`src/rtl/gg_dma_wrmb_if.sv`:
```
// -----------------------------------------------------------------------------
// gg_dma_wrmb_if
//   Bundles every handshake bus of the macroblock write DMA:
//     - AXI-Lite 32-bit control/status slave (s_ar*/s_r*/s_aw*/s_w*/s_b*)
//     - AXI4 128-bit write master             (m_aw*/m_w*/m_b*)
//     - 128-bit pel stream input              (s_valid/s_ready/s_data/s_last)
//   Modports:
//     slave  : the DMA block's view (AXI-L slave, AXI4 master, stream sink)
//     master : the surrounding system's view (CPU, memory, stream source)
// -----------------------------------------------------------------------------
interface gg_dma_wrmb_if;
    // AXI-Lite control slave
    logic         s_arvalid;
    logic         s_arready;
    logic [7:0]   s_araddr;
    logic         s_rvalid;
    logic         s_rready;
    logic [31:0]  s_rdata;
    logic [1:0]   s_rresp;
    logic         s_awvalid;
    logic         s_awready;
    logic [7:0]   s_awaddr;
    logic         s_wvalid;
    logic         s_wready;
    logic [31:0]  s_wdata;
    logic         s_bvalid;
    logic         s_bready;
    logic [1:0]   s_bresp;
    // AXI4 write master
    logic         m_awvalid;
    logic         m_awready;
    logic [39:0]  m_awaddr;
    logic [7:0]   m_awlen;
    logic [2:0]   m_awsize;
    logic [1:0]   m_awburst;
    logic [3:0]   m_awcache;
    logic         m_wvalid;
    logic         m_wready;
    logic [127:0] m_wdata;
    logic [15:0]  m_wstrb;
    logic         m_wlast;
    logic         m_bvalid;
    logic         m_bready;
    logic [1:0]   m_bresp;
    // pel stream input
    logic         s_valid;
    logic         s_ready;
    logic [127:0] s_data;
    logic         s_last;

    modport slave (
        input  s_arvalid, s_araddr, s_rready, s_awvalid, s_awaddr, s_wvalid, s_wdata, s_bready,
        output s_arready, s_rvalid, s_rdata, s_rresp, s_awready, s_wready, s_bvalid, s_bresp,
        output m_awvalid, m_awaddr, m_awlen, m_awsize, m_awburst, m_awcache,
        output m_wvalid, m_wdata, m_wstrb, m_wlast, m_bready,
        input  m_awready, m_wready, m_bvalid, m_bresp,
        input  s_valid, s_data, s_last,
        output s_ready
    );

    modport master (
        output s_arvalid, s_araddr, s_rready, s_awvalid, s_awaddr, s_wvalid, s_wdata, s_bready,
        input  s_arready, s_rvalid, s_rdata, s_rresp, s_awready, s_wready, s_bvalid, s_bresp,
        input  m_awvalid, m_awaddr, m_awlen, m_awsize, m_awburst, m_awcache,
        input  m_wvalid, m_wdata, m_wstrb, m_wlast, m_bready,
        output m_awready, m_wready, m_bvalid, m_bresp,
        output s_valid, s_data, s_last,
        input  s_ready
    );
endinterface

```
`src/rtl/gg_dma_wrmb.sv`:
```
// -----------------------------------------------------------------------------
// gg_dma_wrmb -- macroblock write DMA
//   Takes the reconstructed 4x4-block stream (MB_BEATS 128-bit beats per MB,
//   last beat tagged s_last), buffers it in a FIFO and writes it to a DRAM ring
//   buffer [base, limit) as BURST_BEATS-beat AXI4 INCR bursts. Software
//   controls it through a small AXI-Lite register file.
//
//   Ports
//     clk      clock
//     reset_n  asynchronous active-low reset
//     bus      gg_dma_wrmb_if.slave: AXI-L slave, AXI4 write master, stream in
//
//   Register map (AXI-L, 32-bit)
//     0x00 ctrl   b0 go RW, b1 bresp_err W1C, b2 sync_err W1C, b3 busy RO
//     0x08/0x0C   base  [31:0]/[39:32]  (bits[6:0] read as 0)
//     0x10/0x14   limit [31:0]/[39:32]  (bits[6:0] read as 0)
//     0x20/0x24   write_addr; writable only while go=0 and not busy
//     0x28        mb_done count (wraps)
//     other       read 32'hdead_beef, writes ignored
//
//   Build option
//     GG_DMA_WRMB_STRIP_DC_EN : input carries two chroma DC beats after every
//     s_last beat; they are accepted and dropped before the FIFO.
// -----------------------------------------------------------------------------
module gg_dma_wrmb #(
    parameter int FIFO_DEPTH  = 32,   // power of two, >= 2*BURST_BEATS
    parameter int BURST_BEATS = 8,    // >= 2
    parameter int MB_BEATS    = 24,   // multiple of BURST_BEATS
    parameter int MAX_OUTST   = 2
) (
    input  logic         clk,
    input  logic         reset_n,
    gg_dma_wrmb_if.slave bus
);
    localparam int FA_W   = $clog2(FIFO_DEPTH);
    localparam int FC_W   = $clog2(FIFO_DEPTH + 1);
    localparam int PEND_W = $clog2(MAX_OUTST * BURST_BEATS + 1);
    localparam int OST_W  = $clog2(MAX_OUTST + 1);
    localparam int BB_W   = $clog2(BURST_BEATS);
    localparam int MB_W   = $clog2(MB_BEATS);
    localparam int MBB    = MB_BEATS / BURST_BEATS;
    localparam int MBB_W  = $clog2(MBB + 1);

    typedef enum logic       {RD_IDLE, RD_DATA} rd_state_e;
    typedef enum logic [1:0] {WR_IDLE, WR_WRITE, WR_RESP} wr_state_e;

    // ---------------------------------------------------------------- state
    logic                 rst_done_q;
    logic                 go_q, berr_q, serr_q;
    logic [39:0]          base_q, limit_q, wa_q;
    logic [31:0]          mb_done_q, mb_done_d;
    logic [FA_W-1:0]      wr_ptr_q, wr_ptr_d, rd_ptr_q, rd_ptr_d;
    logic [FC_W-1:0]      cnt_q, cnt_d;
    logic [MB_W-1:0]      beat_q, beat_d;
    logic [PEND_W-1:0]    w_pend_q, w_pend_d;
    logic [BB_W-1:0]      wbeat_q, wbeat_d;
    logic                 aw_vld_q, aw_vld_d;
    logic [OST_W-1:0]     outst_q, outst_d;
    logic [MBB_W-1:0]     bcnt_q, bcnt_d;
    logic [31:0]          rdata_q;
    rd_state_e            rd_state_q, rd_state_d;
    wr_state_e            wr_state_q, wr_state_d;
    logic [127:0]         mem_q [FIFO_DEPTH];

    // ---------------------------------------------------------------- comb
    logic                 s_fire, drop, push;
    logic                 aw_start, aw_fire, w_vld, w_fire, b_fire;
    logic                 busy, wa_wr_ok, sync_set, berr_set;
    logic [FC_W-1:0]      unclaimed;
    logic [39:0]          wa_next, wa_adv;
    logic                 ar_rdy, r_vld, aw_rdy, b_vld, reg_we;
    logic [31:0]          rd_mux;

    // ---------------------------------------------------------------- stream in
    assign bus.s_ready = rst_done_q & (cnt_q != FC_W'(FIFO_DEPTH));
    assign s_fire      = bus.s_valid & bus.s_ready;

`ifdef GG_DMA_WRMB_STRIP_DC_EN
    // Count of chroma DC beats still to be swallowed after an s_last beat.
    logic [1:0] dc_left_q, dc_left_d;
    assign drop = (dc_left_q != 2'd0);

    always_comb begin
        dc_left_d = dc_left_q;
        if (s_fire) begin
            if (drop)             dc_left_d = dc_left_q - 2'd1;
            else if (bus.s_last)  dc_left_d = 2'd2;
        end
    end

    always_ff @(posedge clk or negedge reset_n) begin
        if (!reset_n) dc_left_q <= 2'd0;
        else          dc_left_q <= dc_left_d;
    end
`else
    assign drop = 1'b0;
`endif

    assign push = s_fire & ~drop;

    // FIFO storage carries no reset: contents are only observed behind cnt_q.
    always_ff @(posedge clk) begin
        if (push) mem_q[wr_ptr_q] <= bus.s_data;
    end

    // ---------------------------------------------------------------- AXI4 write
    // Words already promised to an issued burst are not available for a new AW.
    assign unclaimed = cnt_q - FC_W'(w_pend_q);
    assign aw_start  = go_q & ~aw_vld_q & (unclaimed >= FC_W'(BURST_BEATS))
                     & (outst_q < OST_W'(MAX_OUTST));
    assign aw_fire   = aw_vld_q & bus.m_awready;
    // W may go in the same cycle its AW handshakes, never earlier.
    assign w_vld     = rst_done_q & ((w_pend_q != '0) | aw_fire);
    assign w_fire    = w_vld & bus.m_wready;
    assign b_fire    = bus.m_bvalid & rst_done_q;

    assign busy      = (outst_q != '0) | (w_pend_q != '0) | aw_vld_q;
    assign wa_wr_ok  = ~go_q & ~busy;
    assign wa_next   = wa_q + 40'(BURST_BEATS * 16);
    assign wa_adv    = (wa_next >= limit_q) ? base_q : wa_next;

    assign bus.m_awvalid = aw_vld_q;
    assign bus.m_awaddr  = wa_q;
    assign bus.m_awlen   = 8'(BURST_BEATS - 1);
    assign bus.m_awsize  = 3'b100;
    assign bus.m_awburst = 2'b01;
    assign bus.m_awcache = 4'b0011;
    assign bus.m_wvalid  = w_vld;
    assign bus.m_wdata   = mem_q[rd_ptr_q];
    assign bus.m_wstrb   = '1;
    assign bus.m_wlast   = (wbeat_q == BB_W'(BURST_BEATS - 1));
    assign bus.m_bready  = rst_done_q;

    always_comb begin
        wr_ptr_d  = wr_ptr_q;
        rd_ptr_d  = rd_ptr_q;
        cnt_d     = cnt_q + FC_W'(push) - FC_W'(w_fire);
        beat_d    = beat_q;
        sync_set  = 1'b0;
        aw_vld_d  = aw_vld_q;
        w_pend_d  = w_pend_q + (aw_fire ? PEND_W'(BURST_BEATS) : '0) - PEND_W'(w_fire);
        wbeat_d   = wbeat_q;
        outst_d   = outst_q + OST_W'(aw_fire) - OST_W'(b_fire);
        bcnt_d    = bcnt_q;
        mb_done_d = mb_done_q;
        berr_set  = 1'b0;

        if (push)
            wr_ptr_d = (wr_ptr_q == FA_W'(FIFO_DEPTH - 1)) ? '0 : wr_ptr_q + FA_W'(1);
        if (w_fire) begin
            rd_ptr_d = (rd_ptr_q == FA_W'(FIFO_DEPTH - 1)) ? '0 : rd_ptr_q + FA_W'(1);
            wbeat_d  = (wbeat_q == BB_W'(BURST_BEATS - 1)) ? '0 : wbeat_q + BB_W'(1);
        end

        // MB framing check: s_last must land on the final beat; resync on it.
        if (push) begin
            if (bus.s_last) begin
                sync_set = (beat_q != MB_W'(MB_BEATS - 1));
                beat_d   = '0;
            end else begin
                beat_d = (beat_q == MB_W'(MB_BEATS - 1)) ? '0 : beat_q + MB_W'(1);
            end
        end

        // AW stays up, address unchanged, until the handshake.
        if (aw_fire)       aw_vld_d = 1'b0;
        else if (aw_start) aw_vld_d = 1'b1;

        if (b_fire) begin
            berr_set = (bus.m_bresp != 2'b00);
            if (bcnt_q == MBB_W'(MBB - 1)) begin
                bcnt_d    = '0;
                mb_done_d = mb_done_q + 32'd1;
            end else begin
                bcnt_d = bcnt_q + MBB_W'(1);
            end
        end
    end

    always_ff @(posedge clk or negedge reset_n) begin
        if (!reset_n) begin
            rst_done_q <= 1'b0;
            wr_ptr_q   <= '0;
            rd_ptr_q   <= '0;
            cnt_q      <= '0;
            beat_q     <= '0;
            aw_vld_q   <= 1'b0;
            w_pend_q   <= '0;
            wbeat_q    <= '0;
            outst_q    <= '0;
            bcnt_q     <= '0;
            mb_done_q  <= '0;
        end else begin
            rst_done_q <= 1'b1;
            wr_ptr_q   <= wr_ptr_d;
            rd_ptr_q   <= rd_ptr_d;
            cnt_q      <= cnt_d;
            beat_q     <= beat_d;
            aw_vld_q   <= aw_vld_d;
            w_pend_q   <= w_pend_d;
            wbeat_q    <= wbeat_d;
            outst_q    <= outst_d;
            bcnt_q     <= bcnt_d;
            mb_done_q  <= mb_done_d;
        end
    end

    // ---------------------------------------------------------------- AXI-L read FSM
    always_comb begin
        rd_mux = 32'hdead_beef;
        case (bus.s_araddr)
            8'h00:   rd_mux = {28'd0, busy, serr_q, berr_q, go_q};
            8'h08:   rd_mux = base_q[31:0];
            8'h0C:   rd_mux = {24'd0, base_q[39:32]};
            8'h10:   rd_mux = limit_q[31:0];
            8'h14:   rd_mux = {24'd0, limit_q[39:32]};
            8'h20:   rd_mux = wa_q[31:0];
            8'h24:   rd_mux = {24'd0, wa_q[39:32]};
            8'h28:   rd_mux = mb_done_q;
            default: rd_mux = 32'hdead_beef;
        endcase
    end

    always_comb begin
        rd_state_d = rd_state_q;
        ar_rdy     = 1'b0;
        r_vld      = 1'b0;
        case (rd_state_q)
            RD_IDLE: begin
                ar_rdy = rst_done_q;
                if (bus.s_arvalid & rst_done_q) rd_state_d = RD_DATA;
            end
            RD_DATA: begin
                r_vld = 1'b1;
                if (bus.s_rready) rd_state_d = RD_IDLE;
            end
            default: rd_state_d = RD_IDLE;
        endcase
    end

    // Read data is captured at the address phase so R stays stable while stalled.
    always_ff @(posedge clk or negedge reset_n) begin
        if (!reset_n) begin
            rd_state_q <= RD_IDLE;
            rdata_q    <= '0;
        end else begin
            rd_state_q <= rd_state_d;
            if (ar_rdy & bus.s_arvalid) rdata_q <= rd_mux;
        end
    end

    assign bus.s_arready = ar_rdy;
    assign bus.s_rvalid  = r_vld;
    assign bus.s_rdata   = rdata_q;
    assign bus.s_rresp   = 2'b00;

    // ---------------------------------------------------------------- AXI-L write FSM
    always_comb begin
        wr_state_d = wr_state_q;
        aw_rdy     = 1'b0;
        b_vld      = 1'b0;
        reg_we     = 1'b0;
        case (wr_state_q)
            WR_IDLE: begin
                if (bus.s_awvalid & bus.s_wvalid & rst_done_q) wr_state_d = WR_WRITE;
            end
            WR_WRITE: begin
                aw_rdy     = 1'b1;
                reg_we     = 1'b1;
                wr_state_d = WR_RESP;
            end
            WR_RESP: begin
                b_vld = 1'b1;
                if (bus.s_bready) wr_state_d = WR_IDLE;
            end
            default: wr_state_d = WR_IDLE;
        endcase
    end

    always_ff @(posedge clk or negedge reset_n) begin
        if (!reset_n) wr_state_q <= WR_IDLE;
        else          wr_state_q <= wr_state_d;
    end

    assign bus.s_awready = aw_rdy;
    assign bus.s_wready  = aw_rdy;
    assign bus.s_bvalid  = b_vld;
    assign bus.s_bresp   = 2'b00;

    // ---------------------------------------------------------------- registers
    // Hardware set of the sticky flags is applied after the W1C so a
    // coincident error is never lost. write_addr writes and AW advance are
    // mutually exclusive because a pending AW counts as busy.
    always_ff @(posedge clk or negedge reset_n) begin
        if (!reset_n) begin
            go_q    <= 1'b0;
            berr_q  <= 1'b0;
            serr_q  <= 1'b0;
            base_q  <= '0;
            limit_q <= '0;
            wa_q    <= '0;
        end else begin
            if (reg_we) begin
                case (bus.s_awaddr)
                    8'h00: begin
                        go_q <= bus.s_wdata[0];
                        if (bus.s_wdata[1]) berr_q <= 1'b0;
                        if (bus.s_wdata[2]) serr_q <= 1'b0;
                    end
                    8'h08: base_q[31:0]   <= {bus.s_wdata[31:7], 7'd0};
                    8'h0C: base_q[39:32]  <= bus.s_wdata[7:0];
                    8'h10: limit_q[31:0]  <= {bus.s_wdata[31:7], 7'd0};
                    8'h14: limit_q[39:32] <= bus.s_wdata[7:0];
                    8'h20: if (wa_wr_ok) wa_q[31:0]  <= bus.s_wdata;
                    8'h24: if (wa_wr_ok) wa_q[39:32] <= bus.s_wdata[7:0];
                    default: ;
                endcase
            end
            if (berr_set) berr_q <= 1'b1;
            if (sync_set) serr_q <= 1'b1;
            if (aw_fire)  wa_q   <= wa_adv;
        end
    end
endmodule

```
`src/flat_wrapper.sv`:
```
// flat-port wrapper written by rule: the top's interface ports become plain ports
module gg_dma_wrmb_flat 
#(
    parameter int FIFO_DEPTH  = 32,                                    
    parameter int BURST_BEATS = 8,           
    parameter int MB_BEATS    = 24,                             
    parameter int MAX_OUTST   = 2
)
  (clk, reset_n, bus_s_arvalid, bus_s_araddr, bus_s_rready, bus_s_awvalid, bus_s_awaddr, bus_s_wvalid, bus_s_wdata, bus_s_bready, bus_s_arready, bus_s_rvalid, bus_s_rdata, bus_s_rresp, bus_s_awready, bus_s_wready, bus_s_bvalid, bus_s_bresp, bus_m_awvalid, bus_m_awaddr, bus_m_awlen, bus_m_awsize, bus_m_awburst, bus_m_awcache, bus_m_wvalid, bus_m_wdata, bus_m_wstrb, bus_m_wlast, bus_m_bready, bus_m_awready, bus_m_wready, bus_m_bvalid, bus_m_bresp, bus_s_valid, bus_s_data, bus_s_last, bus_s_ready);
  gg_dma_wrmb_if bus_i ();
  input  logic clk;
  input  logic reset_n;
  input wire logic [$bits(bus_i.s_arvalid)-1:0] bus_s_arvalid;
  input wire logic [$bits(bus_i.s_araddr)-1:0] bus_s_araddr;
  input wire logic [$bits(bus_i.s_rready)-1:0] bus_s_rready;
  input wire logic [$bits(bus_i.s_awvalid)-1:0] bus_s_awvalid;
  input wire logic [$bits(bus_i.s_awaddr)-1:0] bus_s_awaddr;
  input wire logic [$bits(bus_i.s_wvalid)-1:0] bus_s_wvalid;
  input wire logic [$bits(bus_i.s_wdata)-1:0] bus_s_wdata;
  input wire logic [$bits(bus_i.s_bready)-1:0] bus_s_bready;
  output wire logic [$bits(bus_i.s_arready)-1:0] bus_s_arready;
  output wire logic [$bits(bus_i.s_rvalid)-1:0] bus_s_rvalid;
  output wire logic [$bits(bus_i.s_rdata)-1:0] bus_s_rdata;
  output wire logic [$bits(bus_i.s_rresp)-1:0] bus_s_rresp;
  output wire logic [$bits(bus_i.s_awready)-1:0] bus_s_awready;
  output wire logic [$bits(bus_i.s_wready)-1:0] bus_s_wready;
  output wire logic [$bits(bus_i.s_bvalid)-1:0] bus_s_bvalid;
  output wire logic [$bits(bus_i.s_bresp)-1:0] bus_s_bresp;
  output wire logic [$bits(bus_i.m_awvalid)-1:0] bus_m_awvalid;
  output wire logic [$bits(bus_i.m_awaddr)-1:0] bus_m_awaddr;
  output wire logic [$bits(bus_i.m_awlen)-1:0] bus_m_awlen;
  output wire logic [$bits(bus_i.m_awsize)-1:0] bus_m_awsize;
  output wire logic [$bits(bus_i.m_awburst)-1:0] bus_m_awburst;
  output wire logic [$bits(bus_i.m_awcache)-1:0] bus_m_awcache;
  output wire logic [$bits(bus_i.m_wvalid)-1:0] bus_m_wvalid;
  output wire logic [$bits(bus_i.m_wdata)-1:0] bus_m_wdata;
  output wire logic [$bits(bus_i.m_wstrb)-1:0] bus_m_wstrb;
  output wire logic [$bits(bus_i.m_wlast)-1:0] bus_m_wlast;
  output wire logic [$bits(bus_i.m_bready)-1:0] bus_m_bready;
  input wire logic [$bits(bus_i.m_awready)-1:0] bus_m_awready;
  input wire logic [$bits(bus_i.m_wready)-1:0] bus_m_wready;
  input wire logic [$bits(bus_i.m_bvalid)-1:0] bus_m_bvalid;
  input wire logic [$bits(bus_i.m_bresp)-1:0] bus_m_bresp;
  input wire logic [$bits(bus_i.s_valid)-1:0] bus_s_valid;
  input wire logic [$bits(bus_i.s_data)-1:0] bus_s_data;
  input wire logic [$bits(bus_i.s_last)-1:0] bus_s_last;
  output wire logic [$bits(bus_i.s_ready)-1:0] bus_s_ready;
  assign bus_i.s_arvalid = bus_s_arvalid;
  assign bus_i.s_araddr = bus_s_araddr;
  assign bus_i.s_rready = bus_s_rready;
  assign bus_i.s_awvalid = bus_s_awvalid;
  assign bus_i.s_awaddr = bus_s_awaddr;
  assign bus_i.s_wvalid = bus_s_wvalid;
  assign bus_i.s_wdata = bus_s_wdata;
  assign bus_i.s_bready = bus_s_bready;
  assign bus_s_arready = bus_i.s_arready;
  assign bus_s_rvalid = bus_i.s_rvalid;
  assign bus_s_rdata = bus_i.s_rdata;
  assign bus_s_rresp = bus_i.s_rresp;
  assign bus_s_awready = bus_i.s_awready;
  assign bus_s_wready = bus_i.s_wready;
  assign bus_s_bvalid = bus_i.s_bvalid;
  assign bus_s_bresp = bus_i.s_bresp;
  assign bus_m_awvalid = bus_i.m_awvalid;
  assign bus_m_awaddr = bus_i.m_awaddr;
  assign bus_m_awlen = bus_i.m_awlen;
  assign bus_m_awsize = bus_i.m_awsize;
  assign bus_m_awburst = bus_i.m_awburst;
  assign bus_m_awcache = bus_i.m_awcache;
  assign bus_m_wvalid = bus_i.m_wvalid;
  assign bus_m_wdata = bus_i.m_wdata;
  assign bus_m_wstrb = bus_i.m_wstrb;
  assign bus_m_wlast = bus_i.m_wlast;
  assign bus_m_bready = bus_i.m_bready;
  assign bus_i.m_awready = bus_m_awready;
  assign bus_i.m_wready = bus_m_wready;
  assign bus_i.m_bvalid = bus_m_bvalid;
  assign bus_i.m_bresp = bus_m_bresp;
  assign bus_i.s_valid = bus_s_valid;
  assign bus_i.s_data = bus_s_data;
  assign bus_i.s_last = bus_s_last;
  assign bus_s_ready = bus_i.s_ready;
  gg_dma_wrmb #(.FIFO_DEPTH(FIFO_DEPTH), .BURST_BEATS(BURST_BEATS), .MB_BEATS(MB_BEATS), .MAX_OUTST(MAX_OUTST)) u_core (.clk(clk), .reset_n(reset_n), .bus(bus_i));
endmodule
```
`config.mk`:
```
export PLATFORM = ihp-sg13g2
export DESIGN_NAME = gg_dma_wrmb_flat
export DESIGN_NICKNAME = d
export VERILOG_FILES = /design/src/rtl/gg_dma_wrmb_if.sv /design/src/rtl/gg_dma_wrmb.sv /design/src/flat_wrapper.sv
export SDC_FILE = /design/constraint.sdc
export NUM_CORES = 2
export LEC_CHECK = 0
export BUFFER_PORTS_ARGS = -buffer_cell sg13g2_buf_2
export CAP_MARGIN = 20
export CORE_AREA = 18 18 915 918
export CTS_BUF_LIST = sg13g2_buf_4
export DETAILED_ROUTE_END_ITERATION = 10
export DIE_AREA = 0 0 933 936
export SYNTH_ARGS = -nofsm -noshare
export SYNTH_HDL_FRONTEND = slang
export SYNTH_SLANG_ARGS = --single-unit
export TNS_END_PERCENT = 30
```
`constraint.sdc`:
```
create_clock -name clk -period 3.44 [get_ports clk]
set_clock_uncertainty 0.15 [all_clocks]
set_input_delay 0.688 -clock clk [delete_from_list [all_inputs] [get_ports clk]]
set_output_delay 0.688 -clock clk [all_outputs]
set_load 0.005 [all_outputs]
```
-- After elaboration in Yosys (flattened, before gate mapping)
Memory sizes are Yosys's and may differ from the RTL's.
Index checks and enable logic that the tools add are counted.
- order comparisons: 3
- bitwise logic cells: 21
- divide/modulo/power cells: 0
- equality and inequality tests: 24
- muxes and demuxes: 40
- multiply operators: 0
- reductions and logical operators: 28
- shifts and indexed selects: 0
- add/sub/neg operators: 14
- operators with widths (operator ; number):
    $pmux W32 S8 ; 1
    $mux W40 ; 3
    $mux W32 ; 2
    $add A40 B8 Y40 const B ; 1
    $eq A8 B6 Y1 const B ; 5
    $ge A40 B40 Y1 ; 1
    $add A32 B1 Y32 const B ; 1
    $eq A8 B4 Y1 const B ; 4
    $eq A8 B5 Y1 const B ; 4
    $reduce_bool A2 Y1 ; 13
    $mux W1 ; 21
    $mux W5 ; 4
    $logic_not A8 Y1 ; 2
    $mux W8 ; 2
    $add A5 B1 Y5 const B ; 3
    $eq A5 B5 Y1 const B ; 3
    $and A1 B1 Y1 ; 14
    $reduce_and A2 Y1 ; 7
    $reduce_and A3 Y1 ; 4
    $add A6 B1 Y6 ; 1
    $ge A6 B4 Y1 const B ; 1
    $mux W2 ; 3
    $ne A6 B6 Y1 const B ; 1
    $pmux W2 S3 ; 1
    22 further kinds ; 28
- memory bits (writable): 4096
- bits in registers: 211
- memories kept: 1
- output and inout port bits: 247
- bits in latches: 0
- ROM bits: 0
- logic and storage cells: 154
- memories (name ; depth ; bits a word ; rd ports ; clocked after Yosys merged registers in ; wr ports ; RTL line ; source):
    u_core.mem_q ; 32 ; 128 ; 1 ; 0 ; 1 ; gg_dma_wrmb.sv:63 ; logic [127:0] mem_q [FIFO_DEPTH];

-- Logic depth before layout (Yosys ltp)
- depth in word-level cells: 9
- depth in mapped cells: 19
- gate-level depth less buffers: 11

-- Worst setup path before layout
No wires, ideal clock.
- path kind: input to register
- start point: input port bus_m_bvalid
- end point: register u_core.mb_done_q[31]
- required time: 3168 ps
- arrival time: 2421 ps
- cell stages on the path: 17
- slack: 747 ps
- cells stage by stage: nand3b_1 buf_2 nor4_2 nand4_1 buf_1 nor4_1 buf_2 and4_1 buf_4 and2_1 buf_2 and3_2 and2_1 buf_4 and2_1 nand2_1 xnor2_1
- word-level cells in the longest chain between the ends: 2
- RTL lines (item ; RTL line ; source):
    from (decl) ; flat_wrapper.sv:42 ; input wire logic [$bits(bus_i.m_bvalid)-1:0] bus_m_bvalid;
    $and A1 B1 Y1 ; gg_dma_wrmb.sv:115 ; assign b_fire = bus.m_bvalid & rst_done_q;
    $reduce_and A2 Y1 (no line) ; -- ;
    to (signal assigned) ; gg_dma_wrmb.sv:204 ; mb_done_q <= mb_done_d;
    to (decl) ; gg_dma_wrmb.sv:51 ; logic [31:0] mb_done_q, mb_done_d;
No other way between the ends.
A chain may end at the register's enable or synchronous reset.

-- Worst setup path in the final report
- start point: register u_core.rd_ptr_q[0]
- end point: output port bus_m_wdata[40]
- word-level cells in the longest chain between the ends: 1
- RTL lines (item ; RTL line ; source):
    from (decl) ; gg_dma_wrmb.sv:52 ; logic [FA_W-1:0] wr_ptr_q, wr_ptr_d, rd_ptr_q, rd_ptr_d;
    from (signal assigned) ; gg_dma_wrmb.sv:196 ; rd_ptr_q <= rd_ptr_d;
    $mem_v2 Z32 W128 ; -- ;
    to (decl) ; flat_wrapper.sv:36 ; output wire logic [$bits(bus_i.m_wdata)-1:0] bus_m_wdata;
No other way between the ends.

==> impl_metrics.toml <==
[global_routing]
grt_pass1_vias = 126530
antenna_found_initial = 47
grt_max_degree = 17
grt.total_usage_pct = 11.0
grt_overflow_total = 0
grt_pass1_wl_mm = 1090

[floorplanning]
pin_count = 437
n_tap_cell = 0
coreArea_um2 = 803000
num_rows = 237
die_area_um2 = 873000
dieWidth_um = 933
start_util_pct = 44.9
die_h_um = 936

[finish]
multiInputGateArea_um2 = 136000
syn_to_final_growth_pct = 19.4
fin_nets = 19089
fin_util_pct = 53.6
drive_gt1_share_pct = 12.7
seq_area_um2 = 211000
finalNonFillerCells = 19330
fill_cells = 40756

[drt]
viasPerCell = 5.98
wl_mm = 771
routed-wl-metal4_mm = 8.66
antenna_left = 0
num_vias = 115512
wl_metal3_mm = 373
drt_pass1_iterations = 5
drt_iter0_markers = 4961
metal2Wirelength_mm = 390
route.detailed.wl_per_inst_um = 39.9
drc = 0

[sta]
post-route-period-util_pct = 96.7
drv_fanout = 7
drv_slew = 0
layout_min_cycle_time_ns = 3.33
fmax_mhz = 301
fin_tns_setup_ns = 0
hold_viol_final = 0
slew_headroom_pct = 67.7
setup_slack_ns = 0.114
rsz0062_at_grt = "true"
setup_viol = 0
worst_slew_pin_slew_ns = 0.811

[logic_synthesis]
synth_sequential_area_ratio_pct = 58.5
syn_area_um2 = 361000
postSynthAreaPerCell_um2 = 28.9
synth_seq_cells = 4307
yosysUniqueCellTypes = 38
ys_warn_count = 1
syn-instance-count = 12482

[cts]
htreeDepth = 7
max-clock-path-buffers = 5
cts_made_buffers = 972
clk_pin_slew_worst_paths_ns = 0.05
cts_num_sinks = 4307
clkLatencyLatePin_ns = 0.97
cts_root_buffer = "buf_4"
cts_tree = "done"

[setup_path]
cp-end-kind = "output pin"
critPathBufInv = 7
crit_family = "multiplexers"
max_stage_delay_ns = 0.26
path_class = "flop to output pin"
critPathMaxFanout = 8
critical_path.slowest_cell = "dfrbpq_2"
cp.arrival_ns = 2.49
crit_path_start_kind = "flop"
critPathRequiredTime_ns = 2.60
cpMostUsedCell = "buf_16"
worstPathCellList = "buf_16 > buf_2 > buf_16 > buf_16 > buf_16 > buf_2 > mux4_1 > mux4_1 > mux2_2 > buf_2"

[status]
violations = "fanout limit"
status = "complete, but fails checks"

[power]
p_per_area_nw_per_um2 = 392
vdd.ir_drop.worst_mv = 9.86
p_total_w = 0.169
p_leak_nw = 26200

[placement]
place_inst = 17472
port_buffers = 399
post-place-ws_ns = 0.131
place_congestion = 0.469
hpwl_mm = 571

[hold_path]
holdCritPathClass = "flop to flop"

[flow_run]
maxCapViolCount = 0
==> power breakdown <==
| part | switching, W | internal, W | total [W] |
|---|---|---|---|
| Combinational | 0.0169 | 0.0331 | 0.0500 |
| Clock | 0.0128 | 0.0109 | 0.0237 |
| Sequential | 0.00557 | 0.0894 | 0.0949 |
| Total | 0.0352 | 0.133 | 0.169 |
==> area by class of cell <==
cell class / count / area share (%)
Sequential cell: 4307 / 49.0
Multi-Input combinational cell: 6493 / 31.7
Timing Repair Buffer: 2902 / 8.33
Tie cell: 4134 / 6.97
Clock buffer: 979 / 3.30
Clock inverter: 400 / 0.552
Inverter: 89 / 0.113
Antenna cell: 26 / 0.0329
==> sequential cells by signal, indices dropped and copies added (netlist names) <==
| name | flops |
|---|---|
| u_core.wr_state_q | 2 |
| u_core.w_pend_q | 5 |
| u_core.wbeat_q | 3 |
| u_core.bus.m_bready | 1 |
| u_core.mem_q | 4096 |
| u_core.rd_state_q | 1 |
| u_core.cnt_q | 6 |
| u_core.beat_q | 5 |
| u_core.bus.s_rdata | 32 |
| u_core.serr_q | 1 |
| u_core.berr_q | 1 |
| u_core.bus.m_awvalid | 1 |
| u_core.outst_q | 2 |
| u_core.rd_ptr_q | 5 |
| u_core.base_q | 33 |
| u_core.wr_ptr_q | 5 |
| u_core.bus.m_awaddr | 40 |
| u_core.bcnt_q | 2 |
| u_core.mb_done_q | 32 |
| u_core.go_q | 1 |
| u_core.limit_q | 33 |
==> path summary, 6_finish.rpt <==
kind | start | to | slack (ns) | cells past startpoint
max | u_core.rd_ptr_q[0]$_DFFE_PN0P_ | bus_m_wdata[40] | 0.11 | 10
min | u_core.wbeat_q[2]$_DFFE_PN0P_ | u_core.wbeat_q[2]$_DFFE_PN0P_ | 0.13 | 1
max reg2reg | u_core.bus.m_awaddr[8]$_DFFE_PN0P_ | u_core.bus.m_awaddr[32]$_DFFE_PN0P_ | 0.18 | 13
min reg2reg | u_core.wbeat_q[2]$_DFFE_PN0P_ | u_core.wbeat_q[2]$_DFFE_PN0P_ | 0.13 | 1
max in group asynchronous | reset_n | u_core.bus.s_rdata[5]$_DFFE_PN0P_ | 1.68 | 7
min in group asynchronous | reset_n | u_core.bus.m_awaddr[15]$_DFFE_PN0P_ | 0.63 | 3
==> cells in the final DEF (no fill, tap or decap), types with 26 or more instances in the layout <==
cell type,synthesis,layout
xnor2_1,65,65
and2_1,48,48
o21ai_1,88,88
buf_1,1194,1272
mux2_1,4319,4237
buf_8,25,239
nand2_1,122,121
buf_2,353,707
a22oi_1,46,46
nor2_1,90,90
a21oi_1,84,84
inv_2,0,71
mux2_2,0,82
mux4_1,1280,1280
buf_4,17,1177
antennanp,0,26
a221oi_1,75,75
buf_16,2,130
tiehi,1,4120
nand3_1,35,35
dfrbpq_1,4307,4301
dlygate4sd3_1,0,356
nor3_1,59,58
inv_1,89,405
nand2b_1,31,31
==> synth_stat cells <==
cell type / count / area [um^2]
a21o_1: 11 / 140
a21oi_1: 84 / 762
a221oi_1: 75 / 1090
a22oi_1: 46 / 499
and2_1: 48 / 435
and3_1: 8 / 102
and3_2: 5 / 63.5
and4_1: 8 / 116
buf_1: 1194 / 8670
buf_16: 2 / 90.7
buf_2: 353 / 3200
buf_4: 17 / 247
buf_8: 25 / 590
dfrbpq_1: 4307 / 211000
inv_1: 89 / 484
mux2_1: 4319 / 78400
mux4_1: 1280 / 48800
nand2_1: 122 / 885
nand2_2: 1 / 10.9
nand2b_1: 31 / 281
nand3_1: 35 / 318
nand3b_1: 9 / 114
nand4_1: 23 / 250
nor2_1: 90 / 653
nor2_2: 1 / 10.9
nor2b_1: 11 / 99.8
nor3_1: 59 / 535
nor3_2: 4 / 65.3
nor4_1: 11 / 120
nor4_2: 9 / 196
o21ai_1: 88 / 798
or2_1: 13 / 118
or3_1: 8 / 102
or4_1: 6 / 87.1
tiehi: 1 / 7.26
tielo: 1 / 7.26
xnor2_1: 65 / 943
xor2_1: 23 / 334
==> logic make-up (layout without fill, tap and decap cells) <==
family / count (synthesis) / after routing / share of synthesized area [%]
AO/OA/AOI/OAI: 304 / 304 / 0.912
multiplexers: 5599 / 5599 / 35.3
XOR/XNOR: 88 / 88 / 0.354
AND/OR/NAND/NOR: 502 / 502 / 1.27
buffers and inverters: 1680 / 4370 / 3.68
flip-flops: 4307 / 4307 / 58.5
other: 2 / 4160 / 0.00403
==> routing by layer <==
metal   share of wire [%]  vias to the layer above  track usage [%]
Metal5              0.075                        -                0
Metal4                1.1                       50           0.0666
Metal3                 48                     1207             19.7
Metal2                 51                    54191             24.6
Metal1                  -                    60064                -
==> per-stage QoR <==
step / hold slack [ns] / area, um^2
3_5_place_dp: 0.112 / 399000
3_3_place_gp: 0.103 / 399000
5_1_grt: 0.000960 / 430000
6_report: 0.129 / 431000
4_1_cts: 0.0000425 / 427000
2_1_floorplan: 0.0930 / 391000
==> what timing repair did <==
item | in CTS | in global routing
hold buffers | 298 | 58
resized for setup | 881 | 212
pin swaps | 0 | 4
endpoints found under the setup margin | 128 | 161
setup buffers | 41 | 60
hold endpoints to repair | 3587 | 174
(Power assumes the default switching activity.)
